==> src/rtl/pipe_ctrl.sv <==
// pipe_ctrl
//   Pipeline control unit sitting beside the decode stage register of the
//   four-stage controller. Each cycle it decides whether the decoded
//   instruction issues into execute, stalls in decode, or is flushed. It keeps
//   a 16-entry register scoreboard for RAW/WAW hazards, sequences the
//   multi-cycle MUL occupancy of execute, and applies the two-cycle flush that
//   follows a taken branch.
//
// Parameters
//   OP_NOP   no-op opcode: writes nothing, never hazards
//   OP_JMP   jump opcode: reads s1/s2, writes nothing
//   OP_MUL   multi-cycle multiply opcode
//   MUL_LAT  execute cycles occupied by MUL (2..15)
//
// Ports
//   clk           rising-edge clock
//   reset         synchronous, active-high reset
//   d_valid       decode register holds a valid instruction
//   d_opcode      decoded opcode
//   d_dest        destination register
//   d_s1, d_s2    source registers
//   wb_valid      writeback retires a register write this cycle
//   wb_dest       register retired
//   branch_taken  execute resolved a taken branch/jump this cycle
//   issue         decode instruction moves into execute at this edge
//   stall_fd      fetch and decode registers hold
//   flush_fd      fetch and decode registers load NOP
//   bubble_x      execute register loads NOP
//   x_hold        execute register holds (MUL in progress)
//   sb_pending    scoreboard, bit r set = write to r outstanding

module pipe_ctrl #(
   parameter logic [4:0]  OP_NOP  = 5'h00,
   parameter logic [4:0]  OP_JMP  = 5'h1F,
   parameter logic [4:0]  OP_MUL  = 5'h0A,
   parameter int unsigned MUL_LAT = 4
) (
   input  logic        clk,
   input  logic        reset,
   input  logic        d_valid,
   input  logic [4:0]  d_opcode,
   input  logic [3:0]  d_dest,
   input  logic [3:0]  d_s1,
   input  logic [3:0]  d_s2,
   input  logic        wb_valid,
   input  logic [3:0]  wb_dest,
   input  logic        branch_taken,
   output logic        issue,
   output logic        stall_fd,
   output logic        flush_fd,
   output logic        bubble_x,
   output logic        x_hold,
   output logic [15:0] sb_pending
);

   typedef enum logic [1:0] {
      IDLE  = 2'd0,
      MUL   = 2'd1,
      FLUSH = 2'd2
   } state_t;

   // Issue cycle is not counted by the MUL state, so it runs MUL_LAT-1 cycles.
   localparam logic [3:0] MUL_CNT = 4'(MUL_LAT - 1);

   state_t      state, state_nx;
   logic [3:0]  cnt, cnt_nx;
   logic        writes, uses_src, hazard;
   logic [15:0] wb_clr, eff, sb_set;

   // Hazard detection. A register retiring this very cycle is already free.
   always_comb begin
      writes   = (d_opcode != OP_NOP) && (d_opcode != OP_JMP);
      uses_src = (d_opcode != OP_NOP);
      wb_clr   = wb_valid ? (16'h0001 << wb_dest) : '0;
      eff      = sb_pending & ~wb_clr;
      hazard   = d_valid & ((uses_src & (eff[d_s1] | eff[d_s2])) |
                            (writes & eff[d_dest]));
   end

   always_comb begin
      state_nx = state;
      cnt_nx   = cnt;
      issue    = 1'b0;
      stall_fd = 1'b0;
      flush_fd = 1'b0;
      bubble_x = 1'b0;
      x_hold   = 1'b0;
      if (reset) begin
         flush_fd = 1'b1;
         bubble_x = 1'b1;
         state_nx = IDLE;
         cnt_nx   = '0;
      end else begin
         case (state)
            IDLE: begin
               if (branch_taken) begin
                  flush_fd = 1'b1;
                  bubble_x = 1'b1;
                  state_nx = FLUSH;
               end else if (!d_valid) begin
                  bubble_x = 1'b1;
               end else if (hazard) begin
                  stall_fd = 1'b1;
                  bubble_x = 1'b1;
               end else begin
                  issue = 1'b1;
                  if (d_opcode == OP_MUL) begin
                     cnt_nx   = MUL_CNT;
                     state_nx = MUL;
                  end
               end
            end
            MUL: begin
               x_hold   = 1'b1;
               stall_fd = d_valid;
               cnt_nx   = cnt - 4'd1;
               if (cnt <= 4'd1) begin
                  state_nx = IDLE;
               end
            end
            FLUSH: begin
               flush_fd = 1'b1;
               bubble_x = 1'b1;
               state_nx = IDLE;
            end
            default: begin
               state_nx = IDLE;
            end
         endcase
      end
   end

   // Set is applied after clear so a same-register collision leaves it set.
   always_comb begin
      sb_set = (issue & writes) ? (16'h0001 << d_dest) : '0;
   end

   always_ff @(posedge clk) begin
      if (reset) begin
         state      <= IDLE;
         cnt        <= '0;
         sb_pending <= '0;
      end else begin
         state      <= state_nx;
         cnt        <= cnt_nx;
         sb_pending <= (sb_pending & ~wb_clr) | sb_set;
      end
   end

endmodule

==> config.mk <==
export PLATFORM = asap7
export DESIGN_NAME = pipe_ctrl
export DESIGN_NICKNAME = d
export VERILOG_FILES = /design/src/rtl/pipe_ctrl.sv
export SDC_FILE = /design/constraint.sdc
export NUM_CORES = 1
export LEC_CHECK = 0
export BUFFER_PORTS_ARGS = -buffer_cell BUFx2_ASAP7_75t_R
export CAP_MARGIN = 20
export CORE_AREA = 1 1 8.1 9
export CORNER = WC
export DETAILED_ROUTE_END_ITERATION = 8
export DIE_AREA = 0 0 9.1 10
export PLACE_DENSITY = 0.84
export SETUP_SLACK_MARGIN = 30.0
export SLEW_MARGIN = 0
export SYNTH_ARGS = -nofsm -noshare
export SYNTH_HDL_FRONTEND = slang
export SYNTH_SLANG_ARGS = --single-unit
==> constraint.sdc <==
# times in ps, capacitances in fF
create_clock -name clk -period 720 [get_ports clk]
set_clock_uncertainty 15 [all_clocks]
set_input_delay 0 -clock clk [delete_from_list [all_inputs] [get_ports clk]]
set_output_delay 0 -clock clk [all_outputs]
set_load 5 [all_outputs]
==> results.sh, run 1 <==
export IMPL_pwr_share_clk_pct=20.6
export IMPL_power_frac_seq_pct=47.4
export IMPL_yosys_top_cells_area="DFFHQNx1, AND3x1, INVx1"
export IMPL_async_reset_ff_share_pct=0
export IMPL_grtUsageTotal_pct=9.821
export IMPL_place_inst=367
export IMPL_startpoint_type="flop"
export IMPL_hold_class="in -> reg"
export IMPL_place_ws_ps=188.1
export IMPL_root_buffer="BUFx2"
export IMPL_vias=2850
export IMPL_max_slew_margin_pct=23.72
export IMPL_cts_hold_buf=12
export IMPL_synth_seq_cells=22
export IMPL_core_rowCount=29
export IMPL_die_area_um2=91.00
export IMPL_clkTransAtPathRegs_ps=64
export IMPL_cts_tree="built"
export IMPL_syn_area_um2=31.86
export IMPL_avgSynthCellArea_um2=0.1118
export IMPL_instances_no_fill=383
export IMPL_synth_top_area_share_pct=20.14
export IMPL_finalHoldViolations=0
export IMPL_clockBufferDepth=2
export IMPL_worstSetupEndpointType="output port"
export IMPL_critPathKind="reg -> out"
export IMPL_worstMarginPinSlew_ps=244.1
export IMPL_initial_core_util_pct=57.52
export IMPL_cts_sinks=22
export IMPL_combPwrFrac_pct=32.1
export IMPL_syn_to_final_growth_pct=13.37
export IMPL_finalCritPeriodShare_pct=80.39
export IMPL_pin_count=47
export IMPL_clk_latency_ps=73
export IMPL_crit_fanout=7
export IMPL_yosys_warnings=1
export IMPL_place_congestion=0.5836
export IMPL_die_h_um=10
export IMPL_grt_pass1_vias=2620
export IMPL_cts_setup_buffers=0
export IMPL_pwr_density_cell_nw_per_um2=1725
export IMPL_drc=0
export IMPL_worst_slack_ps=141.2
export IMPL_htreeDepth=1
export IMPL_max_freq_ghz=1.728
export IMPL_drive_above_1_share_pct=40.00
export IMPL_synth_area_leader_cell="DFFHQNx1"
export IMPL_finish_utilization_pct=65.20
export IMPL_min_period_ps=578.8
export IMPL_synth_ff_type="DFFHQNx1"
export IMPL_net_switching_power_uw=21.04
export IMPL_drt_wl_total_um=720
export IMPL_grt_max_degree=23
export IMPL_max_cap_viol_count=0
export IMPL_synth_top_cells_by_count="INVx1, AND3x1, DFFHQNx1, NOR2x1, NAND2x1"
export IMPL_setup_viol=0
export IMPL_final_max_slew_viol_count=0
export IMPL_fin_area_um2=36.11
export IMPL_worstPathArrival_ps=564
export IMPL_final_antenna_net_count=0
export IMPL_portBuffers=46
export IMPL_avgRoutedWirePerCell_um=1.880
export IMPL_layout_nets=352
export IMPL_critPathRequiredTime_ps=705
export IMPL_design_core_area_um2=55.39
export IMPL_rsz0062_at_grt="no"
export IMPL_power_leakage_uw=0.4471
export IMPL_synth_cells=285
export IMPL_sw_frac_of_total_pct=33.78
export IMPL_placed_area_um2=34.95
export IMPL_status="completed"
export IMPL_ys_types=38
export IMPL_ir_drop_mv=0.4748
export IMPL_antenna_cells=0
export IMPL_numCtsBuffers=3
export IMPL_ys_seq_area_share_pct=20.14
export IMPL_hpwlAfterDp_um=564.4
export IMPL_post_drt_via_cell_ratio=7.441
export IMPL_yosysMostFrequentCell="INVx1"
export IMPL_drtIter0Drc=67
export IMPL_grt_ovfl_total=0
export IMPL_fin_setup_tns_ps=0
export IMPL_dieWidth_um=9.100
export IMPL_cell_internal_pwr_uw=40.80
export IMPL_cts_resized=0
export IMPL_dr_pass1_iters=4
export IMPL_syn_nets=311
export IMPL_grt_pass1_wl_mm=1.142
placed cells by master, fill, tap and decap left out, types with 11 or more instances in the layout:
master and n:
AND2x2 12, AND3x1 23, AO21x2 11, BUFx2 61, DFFHQNx1 22, INVx1 46, NAND2x1 19, NOR2x1 20
OA211x2 11, OR3x1 15
power groups by stage:
stage                     combinational, uW  clock [uW]  sequential [uW]
after global routing                   20.8        13.6             29.6
after global placement                 18.9           0             30.7
after floorplan                        16.7           0             30.5
final                                  20.0        12.8             29.5
after detailed placement               19.0           0             30.7
after CTS                              19.8        12.8             29.5
path summary, 6_finish.rpt:
| path | start | end | slack [ps] | cells after the start |
|---|---|---|---|---|
| setup / recovery | sb_pending[11] | issue | 141 | 9 |
| hold / removal | wb_dest[0] | sb_pending[14] | 3 | 3 |
| setup reg to reg | sb_pending[11] | sb_pending[11] | 182 | 9 |
| hold reg to reg | cnt[3] | cnt[3] | 95 | 3 |
metal layers:
layer,vias to the layer above,share of wire [%],routed length (um),track usage (%)
M7,-,0,0,0
M6,0,0,0,0
M5,0,3.5,25,3.198
M4,37,12,89,2.401
M3,249,50,363,21.20
M2,1463,34,242,20.40
M1,1101,-,-,-
through the flow:
stage                     hold slack (ps)  power (uW)
after floorplan                    -9.624       47.19
after global placement              19.30       49.63
after detailed placement            19.41       49.75
after CTS                          0.8423       62.06
after global routing               0.8577       63.94
final                               2.521       62.29
logic make-up after synthesis:
logic type,count (synthesis),share of synthesized area [%]
buffers and inverters,69,12.68
flip-flops,22,20.14
AO/OA/AOI/OAI,72,30.53
AND/OR/NAND/NOR,122,36.66
cell type report:
type / count / area [um^2]
Tap cell: 58 / 1.691
Inverter: 47 / 2.085
Clock buffer: 3 / 0.2187
Timing Repair Buffer: 58 / 4.228
Clock inverter: 1 / 0.07290
Sequential cell: 22 / 6.415
Fill cell: 305 / 19.27
Multi-Input combinational cell: 194 / 21.40
registers in the layout, summed over array words and instances (netlist names):
register and flops:
sb_pending 16, state 2, cnt 4
critical path, cell delays in order (launching register included):
cell,delay [ps]
DFFHQNx1,87
INVx1,20
OA31x2,54
AO221x1,48
OA211x2,57
NOR2x1,18
AND4x2,75
AO21x1,39
AND4x1,45
BUFx2,45
No activity file was read; power rests on OpenSTA's default activity.
==> inputs of run 2 (changes only) <==
Settings changed: CORE_AREA 1 1 8.1 9 to 1 1 8.7 9.6, DIE_AREA 0 0 9.1 10 to 0 0 9.7 10.6, PLACE_DENSITY 0.84 to 0.77.
Clock period 720 ps to 460 ps, I/O delays scaled along.
==> run 2 against run 1 <==
Critical path depth stayed put. Register-to-register slack worse by 260 ps. Core utilization is 1.6 points lower. Non-clock buffer count is 53 higher. Critical endpoint is now bubble_x. The run now ends with negative setup slack unresolved. Critical path type unchanged. Clock power is 72% higher. Combinational power is 87% higher. Highest routed layer unchanged. Sequential share of layout area is 2.1 points lower. Sequential power is 56% higher.
==> results.sh, run 2 (synthesized netlist as in run 1, its figures left out) <==
export IMPL_status="finished with violations"
export IMPL_violations="negative setup slack"
export IMPL_drt_wl_total_um=805
export IMPL_worst_hold_slack_ps=1.475
export IMPL_critPathSlowestCell="DFFHQNx1"
export IMPL_hold_class="in -> reg"
export IMPL_worstPathArrival_ps=542
export IMPL_slowest_delay_ps=111
export IMPL_grt_max_degree=15
export IMPL_mostFrequentLayoutCells="BUFx2, INVx1, AND3x1"
export IMPL_die_h_um=10.60
export IMPL_globalRoutem2Util_pct=19.57
export IMPL_root_buffer="BUFx2"
export IMPL_min_period_ps=557.3
export IMPL_drive_above_1_share_pct=50.00
export IMPL_max_freq_ghz=1.794
export IMPL_power_leakage_uw=0.5517
export IMPL_antenna_cells=0
export IMPL_post_drt_via_cell_ratio=6.973
export IMPL_critPathKind="reg -> out"
export IMPL_dieWidth_um=9.700
export IMPL_clkTransAtPathRegs_ps=61
export IMPL_design_core_area_um2=64.18
export IMPL_max_cap_viol_count=0
export IMPL_worstMarginPinSlew_ps=120.0
export IMPL_dr_pass1_iters=4
export IMPL_final_common_cell="BUFx2"
export IMPL_path_cells="AO31x2 > OA211x2 > OA33x2 > OA211x2 > AND4x2 > BUFx6f > AO31x2 > OAI21x1 > BUFx3"
export IMPL_clk_latency_ps=71
export IMPL_hpwlAfterDp_um=642.6
export IMPL_critPathBufInv=2
export IMPL_startpoint_type="flop"
export IMPL_rsz0062_at_grt="yes"
export IMPL_grt_pass1_wl_mm=1.291
export IMPL_drtIter0Drc=83
export IMPL_grt_ovfl_total=0
export IMPL_largest_register="sb_pending"
export IMPL_finalCritPeriodShare_pct=121.2
export IMPL_grt_busiest_layer="M3"
export IMPL_grt_pass1_vias=2888
export IMPL_largest_reg_flops=16
export IMPL_finalHoldViolations=0
export IMPL_top_regs="sb_pending (16), cnt (4), state (2)"
export IMPL_grtUsageTotal_pct=9.515
export IMPL_fin_area_um2=40.84
export IMPL_numCtsBuffers=3
export IMPL_cts_tree="built"
export IMPL_ir_drop_mv=1.011
export IMPL_use_m3_pct=21.68
export IMPL_crit_fanout=3
export IMPL_cts_sinks=22
export IMPL_setup_viol=24
export IMPL_place_ws_ps=-43.31
export IMPL_vias=3068
export IMPL_die_area_um2=102.8
export IMPL_worstSetupEndpointType="output port"
export IMPL_core_rowCount=31
export IMPL_final_antenna_net_count=0
export IMPL_place_congestion=0.6540
export IMPL_grt_m4_usage_pct=2.200
export IMPL_critPathRequiredTime_ps=445
export IMPL_max_slew_margin_pct=62.51
export IMPL_pin_count=47
export IMPL_final_max_slew_viol_count=0
export IMPL_drc=0
export IMPL_portBuffers=46
export IMPL_layout_nets=405
export IMPL_fin_setup_tns_ps=-1619
export IMPL_worst_slack_ps=-97.34
export IMPL_avgRoutedWirePerCell_um=1.830
export IMPL_syn_to_final_growth_pct=28.19
export IMPL_placed_area_um2=38.88
export IMPL_htreeDepth=1
export IMPL_cpLargestDelayFamily="compound AO/OA/AOI/OAI gates"
export IMPL_pwr_density_cell_nw_per_um2=2578
export IMPL_initial_core_util_pct=49.64
export IMPL_clockBufferDepth=2
run 2: cell count changes in the layout (fill, tap and decap cells not counted), moves of 4 or more:
cell / previous run / this run
BUFx2: 61 / 100
BUFx3: 0 / 7
BUFx6f: 0 / 7
INVx1: 46 / 42
INVx2: 0 / 4
run 2: final cells by class:
cell class / instances / area (um^2)
inverter: 47 / 2.143
sequential: 22 / 6.415
timing repair buffer: 111 / 8.704
clock buffer: 4 / 0.3353
tap: 62 / 1.808
fill: 356 / 23.34
multi-input combinational: 194 / 21.43
run 2: power breakdown:
| part | switching [uW] | internal, uW | total [uW] |
|---|---|---|---|
| clock network | 13.7 | 8.35 | 22.0 |
| logic | 19.6 | 17.3 | 37.4 |
| registers | 0.619 | 45.2 | 45.9 |
run 2: worst reg2reg max path, stage delays in order (launching register included):
cell      delay (ps)
DFFHQNx1         110
AO31x2            53
OA211x2           39
OA33x2            37
OA211x2           38
AND4x2            58
BUFx2             36
BUFx6f            25
AND5x2            63
AO22x2            40
run 2: stage by stage:
stage / instances / total power [uW] / utilization, %
floorplan: 285 / 73.82 / -
global placement: 418 / 81.31 / 60.59
global route: 440 / 107.8 / 63.63
CTS: 439 / 105.0 / 63.52
detailed placement: 418 / 81.53 / 60.59
finish: 440 / 105.3 / 63.63
run 2: path summary, 6_finish.rpt:
check	start	end	slack, ps	cells after the start
setup / recovery	sb_pending[13]	bubble_x	-97	9
hold reg to reg	cnt[3]	cnt[3]	91	3
hold / removal	d_dest[1]	sb_pending[13]	1	4
setup reg to reg	sb_pending[13]	sb_pending[11]	-73	9
run 2: metal layers:
| layer | share of wire [%] | up-vias | wire (um) |
|---|---|---|---|
| M1 | - | 1207 | - |
| M2 | 34 | 1612 | 272 |
| M3 | 52 | 223 | 420 |
| M4 | 11 | 26 | 90 |
| M5 | 2.7 | 0 | 22 |
| M6 | 0 | 0 | 0 |
| M7 | 0 | - | 0 |
run 2: timing repair:
action / CTS / global route
hold buffers: 13 / 0
setup buffers: 4 / 1
setup endpoints to repair: 24 / 24
gates resized for setup: 11 / 0
endpoints found under the hold margin: 13 / 0
pin swaps: 5 / 1
==> inputs of run 3 (changes only) <==
Settings changed: SKIP_LAST_GASP set to 1.
==> run 3 against run 2 <==
Via count rose by 0.33%. Final cell count did not move. Highest routed layer unchanged. Global-route usage did not move. Worst setup slack got worse by 0.31 ps. Maximum frequency barely moved. The flow still finishes with violations (negative setup slack). Die area did not move. Hold slack improved by 1.3 ps. Critical endpoint unchanged.
==> results.sh, run 3 (synthesized netlist as in run 1, its figures left out) <==
export IMPL_violations="negative setup slack"
export IMPL_final_common_cell="BUFx2"
export IMPL_finalHoldViolations=0
export IMPL_die_h_um=10.60
export IMPL_place_ws_ps=-43.31
export IMPL_final_max_slew_viol_count=0
export IMPL_clk_latency_ps=71
export IMPL_worstPathArrival_ps=543
export IMPL_crit_fanout=3
export IMPL_dr_pass1_iters=4
export IMPL_critPathRequiredTime_ps=445
export IMPL_grt_pass1_wl_mm=1.291
export IMPL_max_cap_viol_count=0
export IMPL_instances_no_fill=440
export IMPL_drc=0
export IMPL_finalCritPeriodShare_pct=121.2
export IMPL_largest_register="sb_pending"
export IMPL_worstSetupEndpointType="output port"
export IMPL_clkTransAtPathRegs_ps=60
export IMPL_grt_pass1_vias=2887
export IMPL_startpoint="sb_pending[13]"
export IMPL_layout_nets=405
export IMPL_core_rowCount=31
export IMPL_antenna_cells=0
export IMPL_drtIter0Drc=90
export IMPL_cts_sinks=22
export IMPL_place_congestion=0.6540
export IMPL_rr_worst_depth=9
export IMPL_grtUsageTotal_pct=9.515
export IMPL_syn_to_final_growth_pct=28.19
export IMPL_wl_m2_um=273
export IMPL_largest_reg_flops=16
export IMPL_initial_core_util_pct=49.64
export IMPL_critPathKind="reg -> out"
export IMPL_max_slew_margin_pct=61.17
export IMPL_worstReg2RegStart="sb_pending[13]"
export IMPL_worst_slack_ps=-97.65
export IMPL_holdPathStages=4
export IMPL_portBuffers=46
export IMPL_pwr_density_cell_nw_per_um2=2575
export IMPL_avgRoutedWirePerCell_um=1.834
export IMPL_mostFrequentLayoutCells="BUFx2, INVx1, AND3x1"
export IMPL_min_period_ps=557.7
export IMPL_htreeDepth=1
export IMPL_max_freq_ghz=1.793
export IMPL_vias=3078
export IMPL_clockBufferDepth=2
export IMPL_grt_max_degree=15
export IMPL_hpwlAfterDp_um=642.6
export IMPL_final_antenna_net_count=0
export IMPL_setup_viol=24
export IMPL_hold_start="d_dest[1]"
export IMPL_drive_above_1_share_pct=50.00
export IMPL_route_m3_wl_um=417
export IMPL_dieWidth_um=9.700
export IMPL_post_drt_via_cell_ratio=6.995
export IMPL_place_inst=418
export IMPL_pin_count=47
export IMPL_design_core_area_um2=64.18
export IMPL_drt_wl_total_um=807
export IMPL_hold_class="in -> reg"
export IMPL_top_regs="sb_pending (16), cnt (4), state (2)"
export IMPL_grt_ovfl_total=0
export IMPL_finish_utilization_pct=63.63
export IMPL_status="finished with violations"
export IMPL_ir_drop_mv=1.010
export IMPL_m4_length_um=91
export IMPL_worstMarginPinSlew_ps=124.3
export IMPL_startpoint_type="flop"
export IMPL_root_buffer="BUFx2"
export IMPL_die_area_um2=102.8
export IMPL_numCtsBuffers=3
export IMPL_cts_tree="built"
export IMPL_worst_hold_slack_ps=2.788
export IMPL_rsz0062_at_grt="yes"
export IMPL_power_leakage_uw=0.5517
## run 3: critical path: stages, from the launching register on
cell and delay, ps:
DFFHQNx1 111, AO31x2 44, OA211x2 47, OA33x2 61
OA211x2 55, AND4x2 34, BUFx6f 29, AO31x2 31
OAI21x1 17, BUFx3 41
## run 3: cell type report
class / instances / area (um^2)
fill: 356 / 23.34
timing repair buffer: 111 / 8.704
sequential: 22 / 6.415
multi-input combinational: 194 / 21.43
inverter: 47 / 2.143
tap: 62 / 1.808
clock buffer: 4 / 0.3353
## run 3: path summary, 6_finish.rpt
check | endpoint | slack, ps
max | bubble_x | -98
min | sb_pending[13] | 3
max reg2reg | sb_pending[11] | -75
min reg2reg | cnt[3] | 91
## run 3: report_power, final
part	total [uW]	switching, uW	internal, uW
registers	45.9	0.620	45.2
clock network	21.8	13.5	8.35
logic	37.4	19.7	17.3
## run 3: routing by layer
layer | up-vias | track usage, % | part of all wire (%)
M7 | - | 0 | 0
M6 | 0 | 0 | 0
M5 | 0 | 2.157 | 3.1
M4 | 35 | 2.200 | 11
M3 | 229 | 21.68 | 52
M2 | 1607 | 19.57 | 34
M1 | 1207 | - | -
## run 3: repair_timing
action,4_1_cts,5_1_grt
setup buffers,4,1
endpoints found under the hold margin,13,0
pin swaps,4,1
hold buffers,13,0
setup endpoints to repair,24,24
gates resized for setup,10,1
## run 3: metrics by stage
step	area [um^2]	total power (uW)	TNS (ps)
after floorplan	32.00	73.82	-795.2
after global placement	38.88	81.31	-839.2
after detailed placement	38.88	81.53	-878.0
after CTS	40.75	104.9	-1578
after global routing	40.84	107.8	-1888
final	40.84	105.2	-1655
